`config.mk`:
```
export PLATFORM = ihp-sg13g2
export DESIGN_NAME = datapath_pipe
export DESIGN_NICKNAME = d
export VERILOG_FILES = /design/src/rtl/datapath_pipe.sv
export SDC_FILE = /design/constraint.sdc
export NUM_CORES = 1
export LEC_CHECK = 0
export BUFFER_PORTS_ARGS = -buffer_cell sg13g2_buf_1
export CAP_MARGIN = 20
export CORE_ASPECT_RATIO = 0.75
export CORE_UTILIZATION = 55
export DETAILED_ROUTE_END_ITERATION = 16
export GPL_ROUTABILITY_DRIVEN = 0
export PLACE_DENSITY = 0.75
export SLEW_MARGIN = 30
export SYNTH_ARGS = -nofsm -noshare
export SYNTH_HDL_FRONTEND = slang
export SYNTH_SLANG_ARGS = --single-unit
```
`constraint.sdc`:
```
create_clock -name clk -period 4.1 [get_ports clk]
set_input_delay 1.23 -clock clk [delete_from_list [all_inputs] [get_ports clk]]
set_output_delay 1.23 -clock clk [all_outputs]
set_load 0.05 [all_outputs]
```
`src/rtl/datapath_pipe.sv`:
```
// Two-stage datapath: issue/execute with ALU and writeback select, then a registered writeback/commit stage.
// Optional macro DATAPATH_FWD_EN enables writeback-to-issue forwarding; otherwise hazard is reported.
package datapath_pipe_pkg;
    typedef enum logic [2:0] {
        OP_ADD = 3'b000,
        OP_SUB = 3'b001,
        OP_AND = 3'b010,
        OP_OR  = 3'b011,
        OP_XOR = 3'b100,
        OP_NOT = 3'b101,
        OP_SHL = 3'b110,
        OP_SHR = 3'b111
    } alu_op_e;
endpackage

module datapath_pipe
    import datapath_pipe_pkg::*;
#(
    parameter int DATA_W = 8,
    parameter int ADDR_W = 4
) (
    input  logic              clk,
    input  logic              rst,
    input  logic [2:0]        alu_opcode,
    input  logic [ADDR_W-1:0] ra_addr,
    input  logic [ADDR_W-1:0] rb_addr,
    input  logic [ADDR_W-1:0] write_addr,
    input  logic              write_en,
    input  logic              write_alu,
    input  logic              is_load,
    input  logic              alu_imm_flag,
    input  logic              flag_we,
    input  logic [DATA_W-1:0] imm_data,
    input  logic [DATA_W-1:0] ram_data,
    output logic [DATA_W-1:0] read_a,
    output logic [DATA_W-1:0] read_b,
    output logic [DATA_W-1:0] alu_out,
    output logic              wb_valid,
    output logic              hazard,
    output logic              alu_zero,
    output logic              alu_carry,
    output logic              alu_neg,
    output logic              alu_ovf
);

    localparam int NREG = 2 ** ADDR_W;
    localparam int MSB  = DATA_W - 1;

    logic [DATA_W-1:0] regs [NREG];
    logic [ADDR_W-1:0] wb_addr;
    logic [DATA_W-1:0] wb_data;

    logic              fwd_a;
    logic              fwd_b;
    logic [DATA_W-1:0] op_a;
    logic [DATA_W-1:0] op_b;
    logic [DATA_W:0]   sum;
    logic [DATA_W:0]   diff;
    logic              carry_nx;
    logic              ovf_nx;
    logic [DATA_W-1:0] wr_data;
    logic              issue;

`ifdef DATAPATH_FWD_EN
    assign fwd_a  = wb_valid && (wb_addr == ra_addr);
    assign fwd_b  = wb_valid && (wb_addr == rb_addr);
    assign hazard = 1'b0;
`else
    assign fwd_a  = 1'b0;
    assign fwd_b  = 1'b0;
    assign hazard = wb_valid && (wb_addr != '0) &&
                    ((wb_addr == ra_addr) ||
                     ((wb_addr == rb_addr) && !alu_imm_flag));
`endif

    always_comb begin
        read_a = regs[ra_addr];
        if (ra_addr == '0) begin
            read_a = '0;
        end else if (fwd_a) begin
            read_a = wb_data;
        end
    end

    always_comb begin
        read_b = regs[rb_addr];
        if (rb_addr == '0) begin
            read_b = '0;
        end else if (fwd_b) begin
            read_b = wb_data;
        end
    end

    assign op_a = read_a;
    assign op_b = alu_imm_flag ? imm_data : read_b;
    assign sum  = {1'b0, op_a} + {1'b0, op_b};
    // diff[DATA_W] is the borrow, i.e. op_a < op_b unsigned
    assign diff = {1'b0, op_a} - {1'b0, op_b};

    always_comb begin
        alu_out  = '0;
        carry_nx = 1'b0;
        ovf_nx   = 1'b0;
        case (alu_opcode)
            OP_ADD: begin
                alu_out  = sum[MSB:0];
                carry_nx = sum[DATA_W];
                ovf_nx   = (op_a[MSB] == op_b[MSB]) &&
                           (sum[MSB] != op_a[MSB]);
            end
            OP_SUB: begin
                alu_out  = diff[MSB:0];
                carry_nx = diff[DATA_W];
                ovf_nx   = (op_a[MSB] != op_b[MSB]) &&
                           (diff[MSB] != op_a[MSB]);
            end
            OP_AND: alu_out = op_a & op_b;
            OP_OR:  alu_out = op_a | op_b;
            OP_XOR: alu_out = op_a ^ op_b;
            OP_NOT: alu_out = ~op_a;
            OP_SHL: begin
                alu_out  = {op_a[MSB-1:0], 1'b0};
                carry_nx = op_a[MSB];
            end
            OP_SHR: begin
                alu_out  = {1'b0, op_a[MSB:1]};
                carry_nx = op_a[0];
            end
            default: alu_out = '0;
        endcase
    end

    always_comb begin
        wr_data = imm_data;
        if (is_load) begin
            wr_data = ram_data;
        end else if (write_alu) begin
            wr_data = alu_out;
        end
    end

    // R0 writes are dropped here so they never occupy the writeback stage
    assign issue = write_en && (write_addr != '0);

    always_ff @(posedge clk or posedge rst) begin
        if (rst) begin
            wb_valid <= 1'b0;
            wb_addr  <= '0;
            wb_data  <= '0;
        end else begin
            wb_valid <= issue;
            if (issue) begin
                wb_addr <= write_addr;
                wb_data <= wr_data;
            end
        end
    end

    always_ff @(posedge clk or posedge rst) begin
        if (rst) begin
            for (int i = 0; i < NREG; i++) begin
                regs[i] <= '0;
            end
        end else if (wb_valid) begin
            regs[wb_addr] <= wb_data;
        end
    end

    always_ff @(posedge clk or posedge rst) begin
        if (rst) begin
            alu_zero  <= 1'b0;
            alu_carry <= 1'b0;
            alu_neg   <= 1'b0;
            alu_ovf   <= 1'b0;
        end else if (flag_we) begin
            alu_zero  <= (alu_out == '0);
            alu_carry <= carry_nx;
            alu_neg   <= alu_out[MSB];
            alu_ovf   <= ovf_nx;
        end
    end

endmodule

```
* Yosys cells after proc, flatten, opt, wreduce, memory -nomap -nowiden
Index checks and enable logic that the tools add are counted.
** Cells by class
- $add $sub $neg :: 2
- Magnitude comparators :: 4
- Eq/ne operators :: 13
- Multiplexer cells :: 17
- Bitwise operators :: 7
- Reductions and logical operators :: 15
** Operator list (count)
- bitwise mux 128 bit :: 1
- 2-to-1 mux 8 bit :: 10
- binary-select mux 8 bit (select 4 bit) :: 2
- one-hot mux 8 bit (8 select lines) :: 1
- demux 8 bit (select 4 bit) :: 1
- greater-or-equal comparator 5 bit (second input constant) :: 3
- inverter 4 -> 5 bit :: 3
- == test 3 bit (second input constant) :: 4
- adder 8 x 8 -> 9 bit :: 1
- subtractor 8 x 8 -> 9 bit :: 1
- AND 8 bit :: 1
- == test 4 bit :: 2
- logical NOT 4 bit :: 2
- logical NOT 8 bit :: 1
- inverter 8 bit :: 1
- OR 8 bit :: 1
- nonzero test 4 bit :: 2
- XOR 8 bit :: 1
- logical AND 1 bit :: 7
- == test 3 x 2 -> 1 bit (second input constant) :: 2
- less-than comparator 5 x 1 -> 1 bit (second input constant) :: 1
- one-hot mux 1 bit (4 select lines) :: 1
- == test 3 x 1 -> 1 bit (second input constant) :: 1
- logical NOT 3 bit :: 1
- 5 further kinds :: 7
** Storage, ports and cells
- Bits in registers :: 145
- Input bits :: 38
- Output and inout port bits :: 30
- Word-level logic and storage cells :: 81

* Logic depth before layout (Yosys ltp)
Gate-level depths: netlist (run 1).
- Depth in word-level cells :: 10
- Gate-level depth with buffers :: 17
- Mapped depth without buffers :: 13

* Worst setup path after synthesis (run 1)
Ideal clock, no wire load.
- Path type :: input -> output
- Start point :: input rb_addr[0]
- End point :: output alu_out[7]
- Data arrival time :: 3.738 ns
- Data required time :: 2.870 ns
- Setup slack :: -0.868 ns
- Cell stages on the path :: 14
- Buffers on the path :: 3
- Path through :: buf_16 buf_16 mux4_1 a22oi_1 a221oi_1 a21oi_2 o21ai_1 nand4_1 buf_2 o21ai_1 a22oi_1 nand3b_1 xnor2_1 o21ai_1
** On the way
- Word-level cells in the longest chain between the ends :: 8
- Elaborated cells on any way between the ends :: 13
** RTL lines
- start, declared :: line 26 : input logic [ADDR_W-1:0] rb_addr,
- inverter 4 -> 5 bit (implied by the code) :: line 86 : read_b = regs[rb_addr];
- binary-select mux 8 bit (select 4 bit) :: line 86
- 2-to-1 mux 8 bit (implied by the code) (2 in series) :: line 86
- 2-to-1 mux 8 bit (*) :: line 87 : if (rb_addr == '0) begin
- net read_b[1] :: line 36 : output logic [DATA_W-1:0] read_b,
- 2-to-1 mux 8 bit (*) :: line 95 : assign op_b = alu_imm_flag ? imm_data : read_b;
- subtractor 8 x 8 -> 9 bit / adder 8 x 8 -> 9 bit (equally long branches) :: line 98, 96
- one-hot mux 8 bit (8 select lines) (*) :: line 104 : case (alu_opcode)
- end, declared :: line 37 : output logic [DATA_W-1:0] alu_out,
The timed path passes the listed nets; every way through them passes the cells marked *. The select of a mux whose other input is x is not followed.

* Worst setup path in the final report (run 1)
- Start point :: input rb_addr[0]
- End point :: output alu_out[5]
** On the way
- Word-level cells in the longest chain between the ends :: 8
- Elaborated cells on any way between the ends :: 13
** RTL lines
- inverter 4 -> 5 bit (implied by the code) :: line 86
- binary-select mux 8 bit (select 4 bit) :: line 86
- 2-to-1 mux 8 bit (implied by the code) (2 in series) :: line 86
- 2-to-1 mux 8 bit (*) :: line 87
- 2-to-1 mux 8 bit (*) :: line 95
- subtractor 8 x 8 -> 9 bit, or another cell as far along :: line 98 : assign diff = {1'b0, op_a} - {1'b0, op_b};
- one-hot mux 8 bit (8 select lines) (*) :: line 104
Every way passes the cells marked *; elsewhere a longest branch is shown, timed or not. The select of a mux whose other input is x is not followed.

==> results of run 1 <==
-- cell families (layout without fill, tap and decap cells) --
kind of cell,Yosys count,count (layout)
multiplexers,234,234
flip-flops,138,138
AND/OR/NAND/NOR,240,240
buffers and inverters,121,468
AO/OA/AOI/OAI,123,123
XOR/XNOR,19,19
-- final cells by class --
class / instances / area, um2 / share of cell area
clock buffers: 49 / 1500 / 0.0700
flip-flops and latches: 138 / 6760 / 0.314
multi-input cells: 616 / 9180 / 0.427
repair buffers: 381 / 3840 / 0.179
clock inverters: 10 / 54.4 / 0.00253
inverters: 28 / 165 / 0.00768
-- final timing paths --
path                                 start    endpoint  slack, ps  cells past startpoint
min in group asynchronous              rst     regs[7]       1280                      2
worst min-delay path             alu_carry   alu_carry        300                      2
worst max register to register    regs[25]    alu_zero       1150                     25
worst min register to register   alu_carry   alu_carry        300                      2
worst max-delay path            rb_addr[0]  alu_out[5]       -450                     15
max in group asynchronous              rst   regs[116]       2090                      5
-- critical path: stages --
cell      delay [ps]
buf_16            60
buf_16            80
buf_2             80
mux4_1           210
mux4_1           220
a21oi_2          100
a221oi_1         200
a22oi_1          100
buf_2            120
a221oi_1         250
a21oi_1          150
xor2_1           130
a221oi_1         210
inv_2             60
buf_8             90
-- stage by stage --
step / total power, W / TNS [ps] / hold WS (ps) / std cells
floorplan: 0.00425 / -3620 / 299 / 875
CTS: 0.00680 / -1830 / 301 / 1210
global placement: 0.00495 / -2260 / 282 / 1096
global route: 0.00721 / -3290 / 318 / 1222
detailed placement: 0.00501 / -2510 / 293 / 1096
finish: 0.00694 / -2290 / 298 / 1222
-- cells in the mapped netlist --
library cell  instances
mux2_1              180
and3_1                5
buf_1                66
buf_2                14
and4_1                3
nand2_1              58
buf_8                 4
nand3b_1              7
a21oi_1              34
a221oi_1             24
nor2_1               53
nor2b_2               1
xnor2_1              12
nor4_1                7
and2_1               24
a21oi_2               4
nor3_1               23
inv_1                26
xor2_1                7
nor3_2                1
or2_1                 4
or4_1                 3
nand2b_1             16
inv_2                 2
buf_16                2
nand3_1               9
a21o_1               13
dfrbpq_1            138
nor2b_1              16
nand4_1               7
buf_4                 7
a22oi_1              14
o21ai_1              34
or3_1                 3
mux4_1               54
-- state kept, by name, indices dropped and copies added (netlist names) --
name / count
wb_valid: 1
alu_carry: 1
alu_ovf: 1
alu_zero: 1
wb_data: 8
alu_neg: 1
regs: 121
wb_addr: 4
-- per-layer routing --
metal / routed length [um] / vias to the layer above / part of all wire / track usage
Metal1: - / 4034 / - / -
Metal5: 134 / - / 0.0032 / 0
Metal2: 19600 / 3965 / 0.47 / 0.278
Metal4: 2000 / 17 / 0.048 / 0.00359
Metal3: 19900 / 385 / 0.48 / 0.219
-- power groups by stage --
stage | logic (W) | clock network [W] | registers (W)
2_1_floorplan | 0.00142 | 0 | 0.00283
3_3_place_gp | 0.00203 | 0 | 0.00292
3_5_place_dp | 0.00207 | 0 | 0.00294
4_1_cts | 0.00219 | 0.00167 | 0.00293
5_1_grt | 0.00247 | 0.00174 | 0.00300
6_report | 0.00232 | 0.00167 | 0.00295
-- what timing repair did --
action / CTS / global route
setup buffers: 58 / 27
setup endpoints to repair: 8 / 11
resized for setup: 38 / 45
pin swaps: 20 / 34
==> flow_summary_export.csv, run 1 <==
group,metric,value,unit
cts,cts_buffers,49,
synth,syn_inst,875,
sta,fmax,220,MHz
placed_design,dp_hpwl,29600,um
cts,clock-sinks,138,
floorplanning,tap_cells,0,
synth,synth_area_leader_cell,"dfrbpq_1",
hold_path,min_path_type,"flop to flop",
synth,synth-compound-area-share,0.0796,
sta,period_minus_slack,4550,ps
cts,clkLatencyLatePin,370,ps
route,drt_iter0_markers,656,
power,vdd_ir_drop_max,6440,uV
sta,hold_violations,0,
synth,ys_types,35,
power,internal_power,0.00502,W
grt,grt_usage,0.124,
cells_and_area,finalCoreUtilization,0.724,
sta,drv_fanout,1,
sta,slew_headroom,0.529,
route,viasPerCell,6.87,
cells_and_area,diodes,0,
synth,synth_top_area_frac,0.401,
grt,grt_pass1_wl,62500,um
sta,setup_slack,-450,ps
synth,netlist_area,0.0168,mm2
synth,ys_ff_latch,138,
power,power_frac_comb,0.335,
route,first_pass_iters,5,
cells_and_area,nNetsFinal,1252,
cells_and_area,layout_commonest_cell,"buf_1",
sta,period_share,1.11,
worst_setup_path,required,2870,ps
route,ant_nets,0,
synth,synth_nets,913,
cells_and_area,final_cell_mix,"buf_1 (285), mux2_1 (177), dfrbpq_1 (138), buf_8 (67), nand2_1 (55)",
floorplanning,start_util,0.567,
placed_design,dpl-instance-area,0.0189,mm2
synth,synthSimpleGateAreaFrac,0.125,
route,drc,0,
worst_setup_path,worst-setup-path-type,"input port to output pin",
grt,gr-total-overflow,0,
route,vias,8401,
floorplanning,die_y,187,um
grt,antenna_found_initial,0,
sta,max_slew.worst_pin.slew,1180,ps
placed_design,portBuffers,67,
route,wl_per_cell,34.1,um
sta,setup_viol,9,
power,seq_power_share,0.425,
floorplanning,core_area,0.0297,mm2
power,p_sw,0.00192,W
floorplanning,fp-row-count,39,
synth,avgSynthCellArea,19.3,um2
worst_setup_path,arrival,3320,ps
worst_setup_path,worstSetupStartpointType,"input port",
worst_setup_path,crit_path_end_kind,"output pin",
run_status,failed_checks,"fanout limit, setup timing",
sta,fin_skew,4.83,ps
placed_design,dp_slack,-522,ps
cts,tritoncts,"done",
cells_and_area,syn2layout_area_growth,27.6,%
synth,synthXorXnorAreaFrac,0.0164,
power,power_leakage,715,nW
power,power_density,323,mW/mm2
cts,holdBufCountCts,0,
cts,clkTransAtPathRegs,30,ps
route,wirelength,41700,um
job,maxCapViolCount,0,
synth,synth_mux_area_frac,0.316,
cts,h-tree-depth,5,
cells_and_area,final.fill_count,1187,
run_status,status,"finished, violations left",
floorplanning,ioPinCount,68,
sta,slew_violations,0,
power,p_clk_frac,0.241,
grt,grt_pass1_vias,8542,
floorplanning,fp.dieArea,0.0442,mm2
grt,grt_max_degree,17,
synth,synth_comb_area_leader,"multiplexers",
sta,rsz0062_at_grt,"yes",
cells_and_area,layout-drive-gt1-share,0.150,
cells_and_area,finalInstanceArea,0.0215,mm2
cts,cts_root_buf,"buf_8",
worst_setup_path,path_max_fanout,8,
synth,yosys_warnings,1,
power,swShare,0.276,
cts,clockBufferDepth,3,
synth,yosysSeqAreaShare,0.401,
floorplanning,fp.dieW,237,um
synth,synth.area.top_cells,"dfrbpq_1 (40%), mux2_1 (19%), mux4_1 (12%)",
Note: power is estimated with default switching activity, not from simulation.
==> run 2: changes to the inputs <==
Settings changed: REMOVE_ABC_BUFFERS from default to 1.
==> run 2 against run 1 <==
  * The flow still finishes with violations (fanout limit, setup timing)
  * Combinational power up 8%
  * Clock skew increased by 3.5 ps
  * Non-clock buffer count increased by 8
  * Cell count rose by 0.65%
  * Utilization is essentially flat
  * Worst hold slack lost 2.8 ps
  * Maximum frequency is 4.4% lower
  * Setup slack lost 210 ps
  * Sequential power is essentially flat
  * Clock power hardly changed
  * Critical path type unchanged
  * Critical endpoint is now alu_out[7]
  * Highest routed layer unchanged
==> flow_summary_export.csv, run 2 (synthesis results as in run 1) <==
group,metric,value,unit
run_status,status,"finished, violations left",
run_status,failed_checks,"fanout limit, setup timing",
worst_setup_path,arrival,3530,ps
floorplanning,fp.dieW,237,um
cts,cts_root_buf,"buf_8",
cts,clock-sinks,138,
hold_path,min-delay-start,"alu_carry",
worst_setup_path,crit_top_cell,"buf_16",
hold_path,min_path_type,"flop to flop",
power,power_density,332,mW/mm2
worst_setup_path,worst-setup-path-type,"input port to output pin",
worst_setup_path,path_cells,"buf_16 > buf_16 > buf_16 > nor2b_2 > buf_2 > buf_8 > a221oi_1 > or4_1 > nand3_1 > buf_2 > a22oi_1 > or2_1 > a22oi_1 > or3_1 > xnor2_1 > a221oi_1 > o21ai_1 > buf_8",
placed_design,portBuffers,67,
cts,clockBufferDepth,3,
route,wirelength,44200,um
route,drt-metal2-wl,19800,um
route,wl_per_cell,35.9,um
route,wl_metal4,2320,um
placed_design,dpl-instance-area,0.0189,mm2
route,drt_iter0_markers,783,
grt,antenna_found_initial,0,
grt,grt_pass1_vias,8735,
cells_and_area,nNetsFinal,1260,
grt,grt_usage,0.131,
worst_setup_path,crit_path_end,"alu_out[7]",
cts,cts_buffers,49,
placed_design,dp_hpwl,30700,um
worst_setup_path,r2r_cells,40,
sta,rsz0062_at_grt,"yes",
cells_and_area,layout-drive-gt1-share,0.134,
sta,drv_fanout,1,
route,first_pass_iters,5,
power,power_leakage,713,nW
grt,grt_max_degree,17,
worst_setup_path,required,2870,ps
worst_setup_path,crit_start,"rb_addr[0]",
cells_and_area,syn2layout_area_growth,27.6,%
route,drc,0,
cells_and_area,largest_reg_flops,121,
worst_setup_path,slowest_stage,"a221oi_1",
sta,fin_skew,8.33,ps
floorplanning,fp-row-count,39,
worst_setup_path,rrSetupSlack,300,ps
placed_design,dp.cells,1091,
cells_and_area,final_cell_mix,"buf_1 (298), mux2_1 (180), dfrbpq_1 (138), buf_8 (72), mux4_1 (54)",
cells_and_area,finalInstanceArea,0.0215,mm2
worst_setup_path,worstSetupStartpointType,"input port",
cells_and_area,final.fill_count,1201,
floorplanning,fp.dieArea,0.0442,mm2
sta,setup_slack,-659,ps
worst_setup_path,path_max_fanout,8,
cells_and_area,top_register,"regs",
sta,fmax,210,MHz
floorplanning,core_area,0.0297,mm2
sta,setup_viol,9,
floorplanning,start_util,0.567,
cts,tritoncts,"done",
cells_and_area,layout.cells.non_filler,1230,
floorplanning,ioPinCount,68,
sta,period_share,1.16,
sta,slew_violations,0,
worst_setup_path,r2r-end,"wb_data[7]",
grt,grt_pass1_wl,65400,um
job,maxCapViolCount,0,
floorplanning,die_y,187,um
route,viasPerCell,7.11,
route,vias,8746,
cells_and_area,diodes,0,
power,vdd_ir_drop_max,3760,uV
route,top_layer_used,"Metal5",
cts,clkLatencyLatePin,360,ps
sta,period_minus_slack,4760,ps
cts,clkTransAtPathRegs,30,ps
sta,hold_violations,0,
route,wl_metal3,21400,um
worst_setup_path,slowest_delay,230,ps
cells_and_area,layout_commonest_cell,"buf_1",
cells_and_area,finalCoreUtilization,0.723,
sta,max_slew.worst_pin.slew,1300,ps
route,ant_nets,0,
cts,h-tree-depth,5,
grt,gr-total-overflow,0,
cells_and_area,top_regs,"regs (121), wb_data (8), wb_addr (4)",
sta,slew_headroom,0.483,
worst_setup_path,crit_path_end_kind,"output pin",
worst_setup_path,reg2reg_from,"regs[25]",
floorplanning,tap_cells,0,
-- run 2: worst max-delay path: cells and delay by family --
kind                      cells  cell delay [ps]
AOI/OAI and AO/OA             5              830
xor gates and xnor gates      1              120
buffers and inverters         7              650
and+or+nand+nor               5              680
-- run 2: layer usage --
metal / GRT usage / vias up
Metal3: 0.231 / 453
Metal5: 0.00516 / -
Metal1: - / 4061
Metal2: 0.290 / 4187
Metal4: 0.00378 / 45
-- run 2: layout make-up --
cell class | instances | area (um2) | share of cell area
inverter | 28 | 160 | 0.00743
sequential | 138 | 6760 | 0.315
multi-input combinational | 616 | 9120 | 0.424
clock inverter | 10 | 54.4 | 0.00253
timing repair buffer | 389 | 3890 | 0.181
clock buffer | 49 | 1500 | 0.0700
-- run 2: worst min path at each step --
stage,to,slack [ps],cells past startpoint
2_1_floorplan,regs[127],300,1
3_3_place_gp,alu_zero,280,2
3_5_place_dp,alu_carry,290,2
4_1_cts,alu_carry,300,2
5_1_grt,alu_carry,320,2
6_report,alu_carry,300,2
-- run 2: report_power, final --
| part | switching [W] | internal, W |
|---|---|---|
| logic | 0.00116 | 0.00134 |
| clock network | 0.000526 | 0.00116 |
| registers | 0.000336 | 0.00262 |
| total | 0.00202 | 0.00512 |
-- run 2: what timing repair did --
action	CTS	global route
setup buffers	90	21
setup endpoints to repair	9	11
resized for setup	43	24
pin swaps	33	28
hold buffers	0	0
-- run 2: metrics by stage --
step / power [W] / setup TNS [ps] / setup WS, ps / hold slack [ps]
2_1_floorplan: 0.00417 / -3090 / -773 / 299
3_3_place_gp: 0.00496 / -2670 / -547 / 277
3_5_place_dp: 0.00501 / -3120 / -640 / 289
6_report: 0.00714 / -3070 / -659 / 296
4_1_cts: 0.00695 / -2400 / -395 / 296
5_1_grt: 0.00737 / -4080 / -736 / 320
==> run 3: changes to the inputs <==
--- a/config.mk
+++ b/config.mk
@@ -10,2 +10,3 @@
 export CORE_ASPECT_RATIO = 0.75
+export CORE_MARGIN = 30
 export CORE_UTILIZATION = 55
==> constraint.sdc (replaced) <==
create_clock -name clk -period 4.1 [get_ports clk]
set_input_delay 0.82 -clock clk [delete_from_list [all_inputs] [get_ports clk]]
set_output_delay 0.82 -clock clk [all_outputs]
set_load 0.05 [all_outputs]
==> run 3 against run 2 <==
  * The run ends with fanout limit unresolved
  * Combinational power fell by 22%
  * Die area rose by 25%
  * Critical path depth shrank 5
  * Clock-buffer cell count did not move
  * Final area shrank 10%
  * Largest power group unchanged
==> flow_summary_export.csv, run 3 (synthesis results as in run 1) <==
group,metric,value,unit
run_status,failed_checks,"fanout limit",
cts,cts_buffers,49,
hold_path,min-delay-start,"alu_carry",
sta,rsz0062_at_grt,"no",
grt,grt_max_degree,17,
worst_setup_path,reg2reg_from,"regs[26]",
power,swShare,0.278,
sta,period_share,0.970,
placed_design,dp_hpwl,30300,um
hold_path,min_path_cells,2,
cells_and_area,top_regs,"regs (121), wb_data (8), wb_addr (4)",
placed_design,dp_slack,38.8,ps
worst_setup_path,path_max_fanout,8,
route,drc,0,
hold_path,min_to,"alu_carry",
sta,fmax,251,MHz
cells_and_area,diodes,0,
sta,slew_headroom,0.506,
cells_and_area,final_cell_mix,"buf_1 (184), mux2_1 (180), dfrbpq_1 (138), nand2_1 (58), mux4_1 (54)",
sta,hold_violations,0,
power,power_density,340,mW/mm2
floorplanning,die_y,212,um
sta,setup_viol,0,
route,first_pass_iters,5,
grt,antenna_found_initial,0,
grt,grt_usage,0.0950,
cells_and_area,final.fill_count,1421,
worst_setup_path,slowest_delay,270,ps
cts,clkTransAtPathRegs,30,ps
cts,clockBufferDepth,3,
floorplanning,tap_cells,0,
worst_setup_path,worst-setup-path-type,"input port to output pin",
worst_setup_path,worstSetupStartpointType,"input port",
cells_and_area,layout_commonest_cell,"buf_1",
grt,grt_pass1_vias,7931,
cts,tritoncts,"done",
sta,drv_fanout,1,
floorplanning,fp-row-count,40,
route,vias,7752,
worst_setup_path,slowest_stage,"mux2_1",
worst_setup_path,r2r_cells,13,
cells_and_area,largest_reg_flops,121,
power,p_clk_frac,0.255,
sta,period_minus_slack,3980,ps
power,power_frac_comb,0.298,
worst_setup_path,required,3280,ps
sta,slew_violations,0,
power,p_sw,0.00183,W
cells_and_area,nNetsFinal,1087,
worst_setup_path,path_cells,"buf_1 > buf_2 > buf_1 > mux2_1 > mux4_1 > mux2_1 > buf_1 > xor2_1 > or4_1 > a21oi_1 > a221oi_1 > nand3b_1 > buf_8",
route,ant_nets,0,
floorplanning,core_area,0.0305,mm2
cts,clkLatencyLatePin,370,ps
floorplanning,start_util,0.553,
worst_setup_path,rrSetupSlack,1500,ps
worst_setup_path,r2r-end,"alu_zero",
power,internal_power,0.00475,W
grt,gr-total-overflow,0,
sta,fin_skew,11.8,ps
cells_and_area,layout-drive-gt1-share,0.0870,
cts,clock-sinks,138,
worst_setup_path,crit_top_cell,"buf_1",
floorplanning,fp.dieArea,0.0555,mm2
cells_and_area,top_register,"regs",
cells_and_area,layout.cells.non_filler,1057,
sta,setup_tns,0,ps
placed_design,dp.cells,987,
placed_design,portBuffers,67,
floorplanning,fp.dieW,262,um
cts,h-tree-depth,5,
floorplanning,ioPinCount,68,
route,wl_per_cell,38.6,um
route,wirelength,40800,um
cells_and_area,syn2layout_area_growth,14.8,%
sta,setup_slack,122,ps
hold_path,min_path_type,"flop to flop",
power,vdd_ir_drop_max,8160,uV
cells_and_area,multi_input_area,0.00906,mm2
sta,holdWs,296,ps
route,drt_iter0_markers,409,
power,power_leakage,845,nW
grt,grt_pass1_wl,60000,um
cts,cts_root_buf,"buf_8",
cells_and_area,regArea,0.00676,mm2
power,seq_power_share,0.447,
run_status,status,"finished, violations left",
job,maxCapViolCount,0,
worst_setup_path,crit_path_end_kind,"output pin",
route,viasPerCell,7.33,
worst_setup_path,arrival,3160,ps
sta,max_slew.worst_pin.slew,1240,ps
-- run 3: cell types whose count changed in the layout (fill, tap and decap cells not counted), moves of 3 or more --
cell	previous run	this run
a21oi_2	10	7
nand2_1	53	58
buf_1	298	184
buf_2	35	15
a21oi_1	28	31
nand2_2	5	0
buf_8	72	43
buf_16	24	16
-- run 3: timing repair --
action / 4_1_cts / 5_1_grt
setup buffers: 0 / 11
hold buffers: 0 / 0
gates resized for setup: 0 / 9
endpoints found under the setup margin: 0 / 3
-- run 3: area by class of cell --
class                   instances  share of cell area
multi-input cells             616               0.468
flip-flops and latches        138               0.350
repair buffers                216              0.0935
clock buffers                  49              0.0778
inverters                      28             0.00807
clock inverters                10             0.00281
-- run 3: worst max-delay path by stage --
stage	start	endpoint	slack [ps]
finish	ra_addr[1]	alu_out[6]	120
global placement	rb_addr[0]	alu_out[5]	80
detailed placement	rb_addr[0]	alu_out[5]	40
global route	ra_addr[1]	alu_out[7]	5
CTS	rb_addr[0]	alu_out[7]	9
floorplan	rb_addr[0]	alu_out[7]	50
-- run 3: power groups by stage --
| stage | Combinational (W) | Clock, W | Sequential [W] |
|---|---|---|---|
| after detailed placement | 0.00189 | 0 | 0.00293 |
| after global routing | 0.00208 | 0.00174 | 0.00299 |
| final | 0.00196 | 0.00168 | 0.00294 |
| after CTS | 0.00191 | 0.00167 | 0.00293 |
| after floorplan | 0.00131 | 0 | 0.00286 |
| after global placement | 0.00185 | 0 | 0.00293 |
-- run 3: critical path: cells and delay by family --
family	cells	cell delay (ps)
multiplexers	3	650
AND/OR/NAND/NOR	2	360
AO/OA/AOI/OAI	2	230
buffers and inverters	5	880
XOR/XNOR	1	200
-- run 3: layer usage --
metal   global-route usage  routed length (um)
Metal4             0.00124                1490
Metal5            0.000865                 240
Metal2               0.202               18400
Metal3               0.178               20700
-- run 3: metrics by stage --
step                cell area [um2]   util  power, W
finish                        19300  0.634   0.00658
global route                  19300  0.634   0.00681
CTS                           19200  0.630   0.00651
detailed placement            17600  0.579   0.00482
global placement              17600  0.579   0.00478
floorplan                     16000      -   0.00417
